==> src/rtl/spi_frame_sequencer.sv <==
// Purpose : splits one captured measurement word into a byte frame (header, data MSB first, optional checksum) for the SPI transmitter.
// Latency : capture to spi_send high is 2 cycles; between bytes, the cycle after the done fall is LOAD and SEND follows it.
// Backpressure: meas_ready is high only while idle; each byte waits for the transmitter's done rise/fall, bounded by a TIMEOUT-cycle abort.
//
// Ports:
//   clk, rst                     system clock, synchronous active-low reset
//   meas_valid/meas_ready        measurement capture handshake; meas_data is 8*DATA_BYTES bits
//   spi_send, spi_data_out       byte request (level) and the byte, held stable while spi_send is high
//   spi_send_done                transmitter done level, asynchronous to clk
//   tx_ack                       done acknowledge, feeds the transmitter's busy input
//   frame_done, timeout_err      one-cycle completion / abort pulses
//
// Build option: define SPI_FRAME_CHECKSUM_EN to append an XOR checksum byte
// (HEADER ^ all data bytes) to every frame. Without it no checksum register exists.

module spi_frame_sequencer #(
    parameter int         DATA_BYTES = 4,
    parameter logic [7:0] HEADER     = 8'hA5,
    parameter int         TIMEOUT    = 2000000
) (
    input  logic                    clk,
    input  logic                    rst,
    input  logic                    meas_valid,
    input  logic [8*DATA_BYTES-1:0] meas_data,
    output logic                    meas_ready,
    output logic                    spi_send,
    output logic [7:0]              spi_data_out,
    input  logic                    spi_send_done,
    output logic                    tx_ack,
    output logic                    frame_done,
    output logic                    timeout_err
);

    localparam int DW = 8 * DATA_BYTES;

`ifdef SPI_FRAME_CHECKSUM_EN
    localparam int FRAME_LEN = DATA_BYTES + 2;
`else
    localparam int FRAME_LEN = DATA_BYTES + 1;
`endif

    localparam logic [3:0] LAST_IDX = 4'(FRAME_LEN - 1);

    // Per-byte stall counter; it only ever needs to reach TIMEOUT-1.
    localparam int            CW       = (TIMEOUT > 1) ? $clog2(TIMEOUT) : 1;
    localparam logic [CW-1:0] TMO_LAST = CW'(TIMEOUT - 1);

    localparam logic [1:0] S_IDLE = 2'd0;
    localparam logic [1:0] S_LOAD = 2'd1;
    localparam logic [1:0] S_SEND = 2'd2;
    localparam logic [1:0] S_ACK  = 2'd3;

    logic [1:0]    state;
    logic [DW-1:0] data_sr;
    logic [3:0]    byte_idx;
    logic [CW-1:0] tmo_cnt;
    logic [CW-1:0] tmo_next;
    logic          tmo_hit;

    // done_m/done_s form the two-flop synchroniser; done_q is the edge-detect delay.
    logic          done_m;
    logic          done_s;
    logic          done_q;
    logic          done_rise;
    logic          done_fall;

    logic [7:0]    next_byte;
    logic          next_is_data;

`ifdef SPI_FRAME_CHECKSUM_EN
    logic [7:0]    checksum;
`endif

    assign done_rise = done_s & ~done_q;
    assign done_fall = ~done_s & done_q;

    // Gating with rst keeps meas_ready low while reset is being held.
    assign meas_ready = rst && (state == S_IDLE);

    assign tmo_hit  = (tmo_cnt == TMO_LAST);
    assign tmo_next = tmo_hit ? tmo_cnt : tmo_cnt + CW'(1);

    // Byte selected for the current byte_idx. Data bytes always come from the
    // top of the shift register, which is shifted once per data byte loaded.
    always_comb begin
        next_byte    = HEADER;
        next_is_data = 1'b0;
        if (byte_idx != 4'd0) begin
            next_byte    = data_sr[DW-1 -: 8];
            next_is_data = 1'b1;
        end
`ifdef SPI_FRAME_CHECKSUM_EN
        if (byte_idx == LAST_IDX) begin
            next_byte    = checksum;
            next_is_data = 1'b0;
        end
`endif
    end

    always_ff @(posedge clk) begin
        if (!rst) begin
            state        <= S_IDLE;
            data_sr      <= '0;
            byte_idx     <= 4'd0;
            tmo_cnt      <= '0;
            done_m       <= 1'b0;
            done_s       <= 1'b0;
            done_q       <= 1'b0;
            spi_send     <= 1'b0;
            spi_data_out <= 8'h00;
            tx_ack       <= 1'b0;
            frame_done   <= 1'b0;
            timeout_err  <= 1'b0;
`ifdef SPI_FRAME_CHECKSUM_EN
            checksum     <= 8'h00;
`endif
        end else begin
            done_m      <= spi_send_done;
            done_s      <= done_m;
            done_q      <= done_s;

            // Status outputs are single-cycle pulses.
            frame_done  <= 1'b0;
            timeout_err <= 1'b0;

            case (state)
                S_IDLE: begin
                    // Words offered outside IDLE are simply not taken.
                    if (meas_valid) begin
                        data_sr  <= meas_data;
                        byte_idx <= 4'd0;
`ifdef SPI_FRAME_CHECKSUM_EN
                        checksum <= 8'h00;
`endif
                        state    <= S_LOAD;
                    end
                end

                S_LOAD: begin
                    spi_data_out <= next_byte;
                    if (next_is_data) begin
                        data_sr <= data_sr << 8;
                    end
`ifdef SPI_FRAME_CHECKSUM_EN
                    // The checksum byte itself is never folded back in.
                    if (byte_idx != LAST_IDX) begin
                        checksum <= checksum ^ next_byte;
                    end
`endif
                    tmo_cnt  <= '0;
                    spi_send <= 1'b1;
                    state    <= S_SEND;
                end

                S_SEND: begin
                    // Only a fresh rising edge counts: a done level that was
                    // already high when SEND was entered is stale. A rise in
                    // the same cycle as the terminal count still wins.
                    if (done_rise) begin
                        spi_send <= 1'b0;
                        tx_ack   <= 1'b1;
                        tmo_cnt  <= tmo_next;
                        state    <= S_ACK;
                    end else if (tmo_hit) begin
                        spi_send    <= 1'b0;
                        timeout_err <= 1'b1;
                        state       <= S_IDLE;
                    end else begin
                        tmo_cnt <= tmo_next;
                    end
                end

                S_ACK: begin
                    // The counter keeps running from SEND: the budget covers
                    // the whole byte, including the transmitter's release.
                    if (done_fall) begin
                        tx_ack <= 1'b0;
                        if (byte_idx == LAST_IDX) begin
                            frame_done <= 1'b1;
                            state      <= S_IDLE;
                        end else begin
                            byte_idx <= byte_idx + 4'd1;
                            state    <= S_LOAD;
                        end
                    end else if (tmo_hit) begin
                        tx_ack      <= 1'b0;
                        timeout_err <= 1'b1;
                        state       <= S_IDLE;
                    end else begin
                        tmo_cnt <= tmo_next;
                    end
                end

                default: begin
                    spi_send <= 1'b0;
                    tx_ack   <= 1'b0;
                    state    <= S_IDLE;
                end
            endcase
        end
    end

endmodule

==> config.mk <==
export PLATFORM = asap7
export DESIGN_NAME = spi_frame_sequencer
export DESIGN_NICKNAME = d
export VERILOG_FILES = /design/src/rtl/spi_frame_sequencer.sv
export SDC_FILE = /design/constraint.sdc
export NUM_CORES = 1
export LEC_CHECK = 0
export ABC_AREA = 1
export ABC_CLOCK_PERIOD_IN_PS = 235
export BUFFER_PORTS_ARGS = -buffer_cell BUFx4_ASAP7_75t_R
export CORE_MARGIN = 1
export CORE_UTILIZATION = 54
export CORNER = TC
export CTS_CLUSTER_DIAMETER = 40
export CTS_CLUSTER_SIZE = 10
export DETAILED_ROUTE_END_ITERATION = 6
export PLACE_DENSITY_LB_ADDON = 0.25
export SETUP_SLACK_MARGIN = 40.0
export SLEW_MARGIN = 15
export SYNTH_ARGS = -nofsm -noshare
export SYNTH_HDL_FRONTEND = slang
export SYNTH_SLANG_ARGS = --single-unit
export TNS_END_PERCENT = 1
==> constraint.sdc <==
# times in ps, capacitances in fF
create_clock -name clk -period 235 [get_ports clk]
set_input_delay 23.5 -clock clk [delete_from_list [all_inputs] [get_ports clk]]
set_output_delay 23.5 -clock clk [all_outputs]
set_load 1 [all_outputs]
==> metrics.txt, run 1 <==
# TYPE chip_impl_metric gauge
chip_impl_info{name="run_status",value="finished, violations left"} 1
chip_impl_info{name="failed_checks",value="setup timing"} 1
chip_impl_metric{name="largest_buffer_count_on_any_clock_path",unit=""} 2
chip_impl_metric{name="synthesis.area_per_instance",unit="µm²"} 0.119
chip_impl_metric{name="route.detailed.vias_per_inst",unit=""} 6.30
chip_impl_metric{name="final_max_slew_viol_count",unit=""} 0
chip_impl_metric{name="chipWidth",unit="µm"} 12.7
chip_impl_metric{name="floorplan.die.height",unit="µm"} 12.7
chip_impl_info{name="buffer_type_at_the_clock_tree_root",value="BUFx2"} 1
chip_impl_metric{name="p_switching",unit="µW"} 303
chip_impl_metric{name="drcViolationCount",unit=""} 0
chip_impl_metric{name="antenna_cells_inserted",unit=""} 0
chip_impl_metric{name="synthesis.yosys.warnings",unit=""} 1
chip_impl_metric{name="seq_area_frac_synth",unit=""} 0.351
chip_impl_metric{name="io_pins",unit=""} 49
chip_impl_metric{name="detailroute.via_count",unit=""} 4685
chip_impl_metric{name="synth_cell_type_count",unit=""} 31
chip_impl_metric{name="sw_frac_of_total",unit=""} 0.304
chip_impl_info{name="layout.cells.most_common_list",value="DFFHQNx1 (70), INVx1 (68), BUFx2 (54), BUFx3 (54)"} 1
chip_impl_info{name="yosysTopAreaCell",value="DFFHQNx1"} 1
chip_impl_metric{name="cts.sink_count",unit=""} 74
chip_impl_metric{name="max_clock_freq",unit="MHz"} 3940
chip_impl_metric{name="synthesized_net_count",unit=""} 551
chip_impl_metric{name="share_clk_of_total_power",unit=""} 0.260
chip_impl_metric{name="buffer_ports.inserted",unit=""} 48
chip_impl_info{name="element_type_at_the_critical_path_start",value="flip-flop"} 1
chip_impl_metric{name="post-layout-total-power",unit="µW"} 999
chip_impl_metric{name="r2r_slack",unit="ps"} -19
chip_impl_metric{name="totalWireLength",unit="mm"} 1.19
chip_impl_metric{name="final.setup_skew",unit="ps"} 6.82
chip_impl_metric{name="number_of_cells_on_the_worst_hold_path",unit=""} 4
chip_impl_metric{name="hold-worst-slack",unit="ps"} 11.1
chip_impl_metric{name="remaining_max_slew_budget_at_the_tightest_pin",unit=""} 0.763
chip_impl_metric{name="die_area",unit="µm²"} 160
chip_impl_metric{name="leakage",unit="µW"} 0.0764
chip_impl_metric{name="grt_total_ovfl",unit=""} 0
chip_impl_metric{name="post-place-cells",unit=""} 681
chip_impl_metric{name="cts_buffers",unit=""} 9
chip_impl_info{name="rsz0062_at_grt",value="yes"} 1
chip_impl_metric{name="setup-tns-final",unit="ps"} -174
chip_impl_metric{name="worstPathMaxFanout",unit=""} 6
chip_impl_info{name="tritoncts_clock_tree",value="done"} 1
chip_impl_metric{name="cp_data_required_time",unit="ps"} 290
chip_impl_metric{name="post_dp_cell_area",unit="µm²"} 73.0
chip_impl_metric{name="final_cell_count_no_fill",unit=""} 744
chip_impl_metric{name="report.final.setup_viol",unit=""} 21
chip_impl_metric{name="postRouteAntennaNets",unit=""} 0
chip_impl_metric{name="area_growth",unit="%"} 29.2
chip_impl_metric{name="postSynthRegisterBits",unit=""} 74
chip_impl_info{name="timing.hold.worst_endpoint",value="byte_idx[0]"} 1
chip_impl_metric{name="cts.clk_slew.worst_paths",unit="ps"} 37
chip_impl_info{name="min_from",value="meas_valid"} 1
chip_impl_info{name="criticalPathCategory",value="reg -> reg"} 1
chip_impl_metric{name="final_cell_area",unit="µm²"} 79.3
chip_impl_metric{name="ir_worst_vdd",unit="V"} 0.00836
chip_impl_metric{name="finish.net_count",unit=""} 698
chip_impl_metric{name="first_iter_violations",unit=""} 72
chip_impl_info{name="layout_commonest_cell",value="DFFHQNx1"} 1
chip_impl_info{name="holdCritPathClass",value="in -> reg"} 1
chip_impl_metric{name="wl_per_cell",unit="µm"} 1.60
chip_impl_metric{name="internal_power",unit="µW"} 695
chip_impl_metric{name="finalCritPeriodShare",unit=""} 1.08
chip_impl_metric{name="maxCapViolations",unit=""} 0
chip_impl_metric{name="comb_power_share",unit=""} 0.294
chip_impl_metric{name="arrival",unit="ps"} 309
chip_impl_metric{name="grt_start_max_net_pins",unit=""} 36
chip_impl_metric{name="timing_worst_slew_pin_value",unit="ps"} 75.9
chip_impl_metric{name="core_area",unit="µm²"} 111
chip_impl_info{name="cp-end-kind",value="flip-flop"} 1
chip_impl_metric{name="cts.htree.levels",unit=""} 3
chip_impl_metric{name="finalCriticalPeriod",unit="ps"} 254
chip_impl_metric{name="setup_slack",unit="ps"} -18.6
chip_impl_info{name="critical_path.reg2reg.startpoint",value="state[1]"} 1
chip_impl_metric{name="postSynthCellCount",unit=""} 515
chip_impl_metric{name="start_util",unit=""} 0.551
chip_impl_metric{name="final_hold_viols",unit=""} 0
chip_impl_metric{name="worst_skew_pair.late_latency",unit="ps"} 68
chip_impl_metric{name="worst-r2r-cell-count",unit=""} 9
chip_impl_metric{name="drive_gt1_frac",unit=""} 0.384
chip_impl_metric{name="fp-row-count",unit=""} 39
chip_impl_info{name="post_synth_main_area_contributors",value="DFFHQNx1 (35%), AOI21x1 (8.4%), NOR2x1 (7.3%), AND3x1 (6.6%), AO21x1 (6.6%)"} 1
chip_impl_metric{name="power_density",unit="mW/mm²"} 12600
chip_impl_metric{name="fraction_of_post_synthesis_cell_area_in_the_top_cell_type_by_area",unit=""} 0.351
chip_impl_metric{name="place_hpwl",unit="µm"} 878
chip_impl_metric{name="first_pass_grt_wire_length",unit="mm"} 1.97
chip_impl_metric{name="seqPwrFrac",unit=""} 0.445
chip_impl_metric{name="globalRouteTotalUtil",unit=""} 0.0939
chip_impl_metric{name="routabilityCongestion",unit=""} 0.556
chip_impl_metric{name="first_pass_iters",unit=""} 3
chip_impl_metric{name="synthesis.area",unit="µm²"} 61.4
chip_impl_metric{name="grt_pass1_vias",unit=""} 4507
chip_impl_info{name="worstReg2RegEnd",value="tmo_cnt[16]"} 1
==> metrics by stage <==
| stage | utilization | worst slack (ps) |
|---|---|---|
| 2_1_floorplan | - | -11.0 |
| 3_3_place_gp | 0.655 | -14.2 |
| 3_5_place_dp | 0.655 | -18.6 |
| 4_1_cts | 0.703 | -17.4 |
| 5_1_grt | 0.712 | -27.4 |
| 6_report | 0.712 | -18.6 |
==> flip-flops by register name, indices dropped and copies added, names as in the netlist <==
name,count
spi_data_out,8
done_q,1
tmo_cnt,21
spi_send,1
done_s,1
state,2
tx_ack,1
frame_done,1
data_sr,32
byte_idx,4
timeout_err,1
done_m,1
==> logic make-up (layout without fill, tap and decap cells) <==
kind of cell	after synthesis	count (layout)	synth area share
AO/OA/AOI/OAI	150	150	0.265
AND/OR/NAND/NOR	179	179	0.278
buffers and inverters	110	261	0.101
XOR/XNOR	2	2	0.00522
flip-flops	74	74	0.351
==> cells in the mapped netlist, drive strengths merged <==
cell type  count
AO32           4
AOI21         44
NAND3          8
NOR3           3
NOR2          55
BUF           27
AND2          10
OAI21         23
AO21          47
OR4            4
AOI221         4
AOI22          1
NAND2         47
XOR2           2
AOI211         2
OR3            4
INV           83
DFFHQN        74
AND3          46
OA21          25
OR2            2
==> power by group through the flow <==
| stage | combinational (µW) | sequential (µW) | clock [µW] |
|---|---|---|---|
| final | 294 | 445 | 260 |
| after global routing | 308 | 447 | 275 |
| after CTS | 287 | 445 | 263 |
| after detailed placement | 264 | 464 | 0 |
| after global placement | 261 | 463 | 0 |
| after floorplan | 200 | 460 | 0 |
==> routing by layer <==
layer | vias to the layer above | routed length (µm) | GRT usage | share of wire
M6 | 0 | 0 | 0 | 0
M3 | 183 | 600 | 0.187 | 0.51
M2 | 2490 | 464 | 0.207 | 0.39
M4 | 44 | 84 | 0.0321 | 0.071
M1 | 1968 | - | - | -
M5 | 0 | 39 | 0.0332 | 0.033
M7 | - | 0 | 0 | 0
==> how the worst max path moves through the flow <==
stage	startpoint	slack, ps	endpoint	depth (start not counted)
final	state[1]	-19	tmo_cnt[16]	9
after global routing	state[0]	-27	meas_ready	4
after CTS	state[1]	-17	tmo_cnt[16]	9
after detailed placement	state[1]	-19	tmo_cnt[16]	8
after global placement	state[1]	-14	tmo_cnt[16]	8
after floorplan	state[1]	-11	tmo_cnt[16]	8
==> timing repair <==
item | in CTS | in global routing
endpoints found under the setup margin | 75 | 81
endpoints found under the hold margin | 37 | 6
resized for setup | 15 | 22
pin swaps | 17 | 15
hold buffers | 37 | 7
setup buffers | 4 | 0
==> critical path, stage by stage, from the launching register on <==
cell and delay (ps):
DFFHQNx2 69, BUFx6f 25, AND2x4 20, AOI21x1 14, BUFx6f 23, NAND2x2 12
NOR2x2 21, NAND2x2 17, AO21x2 30, NOR2x2 9
==> final cells by class <==
| type | count | area [µm²] |
|---|---|---|
| timing repair buffer | 163 | 15.4 |
| clock inverter | 2 | 0.175 |
| multi-input combinational | 331 | 34.4 |
| tap | 78 | 2.27 |
| sequential | 74 | 21.6 |
| fill | 558 | 32.1 |
| inverter | 83 | 3.89 |
| clock buffer | 13 | 1.57 |
No activity file was read; power rests on OpenSTA's default activity.
==> inputs of run 2 (changes only) <==
ABC_AREA = default   (was 1)
CORE_UTILIZATION = 52   (was 54)
==> run 2 against run 1 <==
  * The run still ends with setup timing unresolved
  * Clock power down 32%
  * Critical path depth down 3
  * Synthesized area down 19%
  * Clock skew down 0.90 ps
  * Via count down 21%
  * Final area down 20%
  * Worst setup slack worse by 34 ps
  * Total power down 15%
  * Count of clock-buffer cells in the layout unchanged
  * Flip-flop and latch count unchanged
  * Non-clock buffer count down 36
  * Worst hold slack worse by 6.6 ps
  * Largest cell class unchanged
==> metrics.txt, run 2 <==
# TYPE chip_impl_metric gauge
chip_impl_metric{name="area_growth",unit="%"} 27.9
chip_impl_metric{name="synth_cell_type_count",unit=""} 32
chip_impl_info{name="largest_reg_by_ff_count",value="data_sr"} 1
chip_impl_metric{name="max_clock_freq",unit="MHz"} 3480
chip_impl_metric{name="grt_start_max_net_pins",unit=""} 30
chip_impl_metric{name="cts_buffers",unit=""} 9
chip_impl_metric{name="finalCritPeriodShare",unit=""} 1.22
chip_impl_metric{name="hold-worst-slack",unit="ps"} 4.55
chip_impl_metric{name="fraction_of_the_mapped_netlist_area_in_adder_cells",unit=""} 0
chip_impl_info{name="yosys_most_used_dff",value="DFFHQNx1"} 1
chip_impl_metric{name="synthesis.area_per_instance",unit="µm²"} 0.131
chip_impl_metric{name="fraction_of_post_synthesis_cell_area_in_the_top_cell_type_by_area",unit=""} 0.434
chip_impl_info{name="holdCritPathClass",value="in -> reg"} 1
chip_impl_metric{name="p_switching",unit="µW"} 243
chip_impl_metric{name="synthesis.area",unit="µm²"} 49.7
chip_impl_metric{name="buffer_ports.inserted",unit=""} 48
chip_impl_metric{name="report.final.setup_viol",unit=""} 69
chip_impl_metric{name="yosys.area_share.simple",unit=""} 0.257
chip_impl_metric{name="sw_frac_of_total",unit=""} 0.286
chip_impl_metric{name="io_pins",unit=""} 49
chip_impl_info{name="critPathSlowestCell",value="DFFHQNx1"} 1
chip_impl_metric{name="route.detailed.vias_per_inst",unit=""} 6.55
chip_impl_metric{name="cp_data_required_time",unit="ps"} 285
chip_impl_metric{name="remaining_max_slew_budget_at_the_tightest_pin",unit=""} 0.834
chip_impl_info{name="cp-end-kind",value="flip-flop"} 1
chip_impl_metric{name="floorplan.die.height",unit="µm"} 11.8
chip_impl_metric{name="internal_power",unit="µW"} 607
chip_impl_metric{name="crit_path_max_cell_delay",unit="ps"} 74
chip_impl_metric{name="fp-row-count",unit=""} 35
chip_impl_metric{name="postSynthRegisterBits",unit=""} 74
chip_impl_metric{name="first_pass_grt_wire_length",unit="mm"} 1.50
chip_impl_metric{name="final_max_slew_viol_count",unit=""} 0
chip_impl_metric{name="grt_total_ovfl",unit=""} 0
chip_impl_metric{name="largest_buffer_count_on_any_clock_path",unit=""} 2
chip_impl_info{name="element_type_at_the_critical_path_start",value="flip-flop"} 1
chip_impl_metric{name="synth-xor-area-share",unit=""} 0.0229
chip_impl_info{name="synth_comb_area_leader",value="simple AND/OR/NAND/NOR gates"} 1
chip_impl_metric{name="seqPwrFrac",unit=""} 0.517
chip_impl_metric{name="detailroute.via_count",unit=""} 3712
chip_impl_metric{name="start_util",unit=""} 0.541
chip_impl_metric{name="drcViolationCount",unit=""} 0
chip_impl_metric{name="cts.sink_count",unit=""} 74
chip_impl_metric{name="core_area",unit="µm²"} 91.9
chip_impl_metric{name="first_iter_violations",unit=""} 129
chip_impl_info{name="tritoncts_clock_tree",value="done"} 1
chip_impl_metric{name="postSynthCellCount",unit=""} 380
chip_impl_metric{name="finish.net_count",unit=""} 531
chip_impl_metric{name="worst_skew_pair.late_latency",unit="ps"} 63
chip_impl_metric{name="place_hpwl",unit="µm"} 654
chip_impl_info{name="crit_chain",value="AND2x2 > AO31x2 > OR5x1 > OR4x1 > XNOR2x1 > AND2x4"} 1
chip_impl_metric{name="final_hold_viols",unit=""} 0
chip_impl_info{name="criticalPathCategory",value="reg -> reg"} 1
chip_impl_info{name="run_status",value="finished, violations left"} 1
chip_impl_metric{name="drive_gt1_frac",unit=""} 0.412
chip_impl_metric{name="worst-r2r-cell-count",unit=""} 6
chip_impl_info{name="layout_commonest_cell",value="DFFHQNx1"} 1
chip_impl_metric{name="synthesis.yosys.warnings",unit=""} 1
chip_impl_info{name="synth.top_cells.by_count",value="DFFHQNx1 (74), INVx1 (40), NAND2x1 (40)"} 1
chip_impl_info{name="buffer_type_at_the_clock_tree_root",value="BUFx2"} 1
chip_impl_metric{name="final.setup_skew",unit="ps"} 5.93
chip_impl_info{name="yosysMostFrequentCell",value="DFFHQNx1"} 1
chip_impl_metric{name="power_density",unit="mW/mm²"} 13400
chip_impl_metric{name="ir_worst_vdd",unit="V"} 0.00423
chip_impl_metric{name="worstPathMaxFanout",unit=""} 5
chip_impl_metric{name="comb_power_share",unit=""} 0.273
chip_impl_metric{name="cts.clk_slew.worst_paths",unit="ps"} 32
chip_impl_metric{name="timing_worst_slew_pin_value",unit="ps"} 53.0
chip_impl_metric{name="post-layout-total-power",unit="µW"} 851
chip_impl_info{name="failed_checks",value="setup timing"} 1
chip_impl_metric{name="grt_pass1_vias",unit=""} 3543
chip_impl_metric{name="finalCriticalPeriod",unit="ps"} 287
chip_impl_metric{name="largest_register_ff_count",unit=""} 32
chip_impl_metric{name="chipWidth",unit="µm"} 11.8
chip_impl_metric{name="leakage",unit="µW"} 0.0617
chip_impl_info{name="post_synth_main_area_contributors",value="DFFHQNx1 (43%), OA211x2 (7.3%), NAND2x1 (7.0%), AO21x1 (5.3%), AND3x1 (4.8%)"} 1
chip_impl_metric{name="synth-async-reset-ratio",unit=""} 0
chip_impl_metric{name="seq_area_frac_synth",unit=""} 0.434
chip_impl_info{name="layout.cells.most_common_list",value="DFFHQNx1 (74), BUFx3 (52), BUFx4 (47)"} 1
chip_impl_metric{name="maxCapViolations",unit=""} 0
chip_impl_metric{name="synthesized_net_count",unit=""} 416
chip_impl_metric{name="postRouteAntennaNets",unit=""} 0
chip_impl_metric{name="routabilityCongestion",unit=""} 0.530
chip_impl_metric{name="setup_slack",unit="ps"} -52.2
chip_impl_metric{name="first_pass_iters",unit=""} 4
chip_impl_metric{name="cts.htree.levels",unit=""} 3
chip_impl_metric{name="wl_per_cell",unit="µm"} 1.57
chip_impl_info{name="layout_top_registers",value="data_sr x32, tmo_cnt x21, spi_data_out x8"} 1
chip_impl_metric{name="globalRouteTotalUtil",unit=""} 0.0818
chip_impl_info{name="yosysTopAreaCell",value="DFFHQNx1"} 1
chip_impl_metric{name="filler_cell_count",unit=""} 473
chip_impl_metric{name="share_clk_of_total_power",unit=""} 0.209
chip_impl_metric{name="number_of_cells_on_the_worst_hold_path",unit=""} 3
chip_impl_metric{name="die_area",unit="µm²"} 139
chip_impl_metric{name="totalWireLength",unit="µm"} 889
chip_impl_metric{name="antenna_cells_inserted",unit=""} 0
chip_impl_metric{name="synth_compound_area_frac",unit=""} 0.217
chip_impl_info{name="rsz0062_at_grt",value="yes"} 1
chip_impl_metric{name="arrival",unit="ps"} 337
==> run 2: kinds of logic after synthesis <==
family                 Yosys count
XOR/XNOR                         7
buffers and inverters           63
AND/OR/NAND/NOR                139
AO/OA/AOI/OAI                   97
flip-flops                      74
==> run 2: worst max-delay path: cells and delay by family (launching register included) <==
kind             cells  cell delay [ps]
AO/OA/AOI/OAI        1               26
flip-flops           1               74
XOR/XNOR             1               16
AND/OR/NAND/NOR      4              157
==> run 2: layout make-up <==
| class | instances | area [µm²] | share of cell area |
|---|---|---|---|
| flip-flops and latches | 74 | 21.6 | 0.339 |
| repair buffers | 127 | 12.3 | 0.193 |
| multi-input cells | 243 | 24.9 | 0.391 |
| well taps | 70 | 2.04 | 0.0321 |
| inverters | 40 | 1.76 | 0.0278 |
| clock buffers | 13 | 1.04 | 0.0163 |
==> run 2: stage by stage <==
stage | area [µm²] | std cells | setup TNS (ps) | utilization | worst slack, ps
after floorplan | 49.7 | 380 | -2070 | - | -69.6
after global placement | 61.0 | 538 | -1822 | 0.664 | -54.1
after detailed placement | 61.0 | 538 | -1958 | 0.664 | -57.7
after CTS | 63.3 | 563 | -1814 | 0.689 | -51.9
after global routing | 63.6 | 567 | -2404 | 0.692 | -59.3
final | 63.6 | 567 | -1911 | 0.692 | -52.2
==> run 2: timing repair <==
action,CTS,global route
pin swaps,27,2
endpoints found under the setup margin,71,72
cloned,0,0
endpoints found under the hold margin,9,4
hold buffers,11,4
setup buffers,1,0
gates resized for setup,9,1
==> run 2: routing by layer <==
layer  wire, µm  part of all wire  vias to the layer above  track usage
M4           80             0.090                       36       0.0319
M1            -                 -                     1549            -
M2          347              0.39                     1941        0.182
M7            0                 0                        -            0
M3          425              0.48                      186        0.162
M5           35             0.039                        0       0.0242
M6            0                 0                        0            0
==> run 2: path summary, 6_finish.rpt <==
path | startpoint | to | slack [ps]
min | meas_data[0] | data_sr[0] | 5
max | state[1] | tmo_cnt[20] | -52
max reg2reg | state[1] | tmo_cnt[20] | -52
min reg2reg | data_sr[25] | spi_data_out[1] | 50
==> run 2: power by group through the flow <==
stage	Clock [µW]	Sequential (µW)	Combinational, µW
floorplan	0	455	156
detailed placement	0	457	223
global placement	0	457	221
CTS	181	440	232
global route	192	442	245
finish	178	440	232
==> inputs of run 3 (changes only) <==
CELL_PAD_IN_SITES_DETAIL_PLACEMENT = 1   (was default)
CELL_PAD_IN_SITES_GLOBAL_PLACEMENT = 1   (was default)
CORE_UTILIZATION = 42   (was 52)
==> run 3 against run 2 <==
  * The run still ends with setup timing unresolved
  * Routed wire length increased by 15%
  * First-iteration DRC count decreased by 29%
  * Flip-flop and latch count unchanged
  * Fmax increased by 0.72%
  * Non-clock buffer count decreased by 6
  * Clock power increased by 42%
  * Final area increased by 1.8%
  * Critical endpoint unchanged
  * Sequential power about the same
  * Clock skew decreased by 1.6 ps
  * Sequential share of layout area decreased by 0.60 points
  * Final cell count increased by 0.88%
==> metrics.txt, run 3 (synthesis results as in run 2) <==
# TYPE chip_impl_metric gauge
chip_impl_info{name="run_status",value="finished, violations left"} 1
chip_impl_info{name="failed_checks",value="setup timing"} 1
chip_impl_metric{name="power_density",unit="mW/mm²"} 14500
chip_impl_metric{name="final_max_slew_viol_count",unit=""} 0
chip_impl_info{name="criticalPathCategory",value="reg -> reg"} 1
chip_impl_metric{name="largest_register_ff_count",unit=""} 32
chip_impl_metric{name="number_of_cells_on_the_worst_hold_path",unit=""} 3
chip_impl_metric{name="antenna_cells_inserted",unit=""} 0
chip_impl_metric{name="finish.net_count",unit=""} 525
chip_impl_metric{name="ir_worst_vdd",unit="V"} 0.00775
chip_impl_metric{name="finalCriticalPeriod",unit="ps"} 285
chip_impl_metric{name="grt_pass1_vias",unit=""} 3745
chip_impl_metric{name="largest_buffer_count_on_any_clock_path",unit=""} 2
chip_impl_metric{name="final_cell_count_no_fill",unit=""} 572
chip_impl_info{name="element_type_at_the_critical_path_start",value="flip-flop"} 1
chip_impl_metric{name="cp_data_required_time",unit="ps"} 288
chip_impl_metric{name="grt_start_max_net_pins",unit=""} 28
chip_impl_metric{name="post-place-cells",unit=""} 541
chip_impl_info{name="min_from",value="meas_data[5]"} 1
chip_impl_info{name="timing.hold.worst_endpoint",value="data_sr[5]"} 1
chip_impl_metric{name="first_iter_violations",unit=""} 92
chip_impl_metric{name="finalCritPeriodShare",unit=""} 1.21
chip_impl_metric{name="timing_worst_slew_pin_value",unit="ps"} 67.9
chip_impl_info{name="holdCritPathClass",value="in -> reg"} 1
chip_impl_metric{name="worst-r2r-cell-count",unit=""} 6
chip_impl_metric{name="filler_cell_count",unit=""} 817
chip_impl_metric{name="io_pins",unit=""} 49
chip_impl_metric{name="max_clock_freq",unit="MHz"} 3510
chip_impl_metric{name="maxCapViolations",unit=""} 0
chip_impl_metric{name="floorplan.die.height",unit="µm"} 12.9
chip_impl_metric{name="routabilityCongestion",unit=""} 0.525
chip_impl_info{name="layout_commonest_cell",value="DFFHQNx1"} 1
chip_impl_info{name="critical_path.reg2reg.startpoint",value="tmo_cnt[3]"} 1
chip_impl_metric{name="globalRouteTotalUtil",unit=""} 0.0797
chip_impl_metric{name="first_pass_grt_wire_length",unit="mm"} 1.70
chip_impl_metric{name="dp_worst_setup_slack",unit="ps"} -58.3
chip_impl_metric{name="setup_slack",unit="ps"} -50.2
chip_impl_info{name="largest_reg_by_ff_count",value="data_sr"} 1
chip_impl_metric{name="start_util",unit=""} 0.437
chip_impl_metric{name="final.setup_skew",unit="ps"} 4.32
chip_impl_metric{name="core_area",unit="µm²"} 114
chip_impl_metric{name="totalWireLength",unit="mm"} 1.03
chip_impl_metric{name="final_hold_viols",unit=""} 0
chip_impl_info{name="rsz0062_at_grt",value="yes"} 1
chip_impl_metric{name="wl_per_cell",unit="µm"} 1.79
chip_impl_metric{name="report.final.setup_viol",unit=""} 63
chip_impl_metric{name="first_pass_iters",unit=""} 2
chip_impl_metric{name="cts.htree.levels",unit=""} 3
chip_impl_metric{name="cts.clk_slew.worst_paths",unit="ps"} 24
chip_impl_info{name="buffer_type_at_the_clock_tree_root",value="BUFx4"} 1
chip_impl_info{name="tritoncts_clock_tree",value="done"} 1
chip_impl_metric{name="cts_buffers",unit=""} 9
chip_impl_metric{name="die_area",unit="µm²"} 166
chip_impl_metric{name="place_hpwl",unit="µm"} 751
chip_impl_metric{name="area_growth",unit="%"} 30.3
chip_impl_info{name="cp-end-kind",value="flip-flop"} 1
chip_impl_metric{name="route.detailed.vias_per_inst",unit=""} 6.48
chip_impl_metric{name="drcViolationCount",unit=""} 0
chip_impl_metric{name="cts.sink_count",unit=""} 74
chip_impl_metric{name="r2r_slack",unit="ps"} -50
chip_impl_metric{name="arrival",unit="ps"} 338
chip_impl_metric{name="postRouteAntennaNets",unit=""} 0
chip_impl_info{name="layout.cells.most_common_list",value="DFFHQNx1 (74), BUFx4 (55), BUFx3 (48)"} 1
chip_impl_metric{name="grt_total_ovfl",unit=""} 0
chip_impl_metric{name="leakage",unit="µW"} 0.0635
chip_impl_metric{name="worst_skew_pair.late_latency",unit="ps"} 63
chip_impl_info{name="layout_top_registers",value="data_sr x32, tmo_cnt x21, spi_data_out x8"} 1
chip_impl_metric{name="detailroute.via_count",unit=""} 3706
chip_impl_info{name="worstReg2RegEnd",value="tmo_cnt[20]"} 1
chip_impl_metric{name="fp-row-count",unit=""} 39
chip_impl_metric{name="buffer_ports.inserted",unit=""} 48
chip_impl_metric{name="drive_gt1_frac",unit=""} 0.417
chip_impl_metric{name="hold-worst-slack",unit="ps"} 5.94
chip_impl_metric{name="chipWidth",unit="µm"} 12.9
chip_impl_metric{name="remaining_max_slew_budget_at_the_tightest_pin",unit=""} 0.788
chip_impl_metric{name="worstPathMaxFanout",unit=""} 5
[run 3: cell types whose count changed in the layout (fill, tap and decap cells not counted), moves of 2 or more]
| cell | before | now |
|---|---|---|
| BUFx4f | 4 | 2 |
| INVx3 | 0 | 3 |
| BUFx3 | 52 | 48 |
| BUFx2 | 26 | 14 |
| BUFx10 | 0 | 2 |
| BUFx4 | 47 | 55 |
[run 3: critical path, cell delays in order, from the launching register on]
cell and delay (ps):
DFFHQNx1 56, OR5x1 55, OR2x6 31, OR5x1 48, OR4x1 47, XNOR2x1 16
AND2x4 20
[run 3: repair_timing]
| item | 4_1_cts | 5_1_grt |
|---|---|---|
| setup buffers | 1 | 2 |
| hold endpoints to repair | 9 | 1 |
| hold buffers | 11 | 1 |
| setup endpoints to repair | 71 | 72 |
| resized for setup | 15 | 8 |
| pin swaps | 25 | 11 |
[run 3: area by class of cell]
cell class	instances	area (µm²)	area share
clock inverter	3	0.248	0.00383
tap	78	2.27	0.0351
sequential	74	21.6	0.333
inverter	40	1.79	0.0277
multi-input combinational	243	25.0	0.387
clock buffer	13	1.47	0.0228
timing repair buffer	121	12.3	0.190
[run 3: worst max-delay path by stage]
stage                  end        from
2_1_floorplan  tmo_cnt[20]  tmo_cnt[2]
3_3_place_gp   tmo_cnt[20]  tmo_cnt[3]
3_5_place_dp   tmo_cnt[20]  tmo_cnt[3]
4_1_cts        tmo_cnt[20]  tmo_cnt[4]
5_1_grt        tmo_cnt[20]  tmo_cnt[4]
6_report       tmo_cnt[20]  tmo_cnt[3]
[run 3: where the power goes]
group | internal (µW) | switching, µW | total [µW]
clock | 119 | 134 | 253
sequential | 419 | 22.4 | 442
combinational | 132 | 109 | 241
[run 3: per-layer routing]
layer  wire (µm)  track usage
M5            34       0.0292
M2           414        0.173
M7             0            0
M6             0            0
M4            65       0.0275
M3           511        0.161
[run 3: stage by stage]
| step | area [µm²] | utilization | power, µW | TNS (ps) |
|---|---|---|---|---|
| final | 64.7 | 0.569 | 936 | -1420 |
| after global placement | 60.9 | 0.536 | 680 | -1520 |
| after detailed placement | 60.9 | 0.536 | 683 | -1743 |
| after floorplan | 49.7 | - | 611 | -2070 |
| after global routing | 64.7 | 0.569 | 968 | -1853 |
| after CTS | 64.2 | 0.564 | 937 | -1371 |
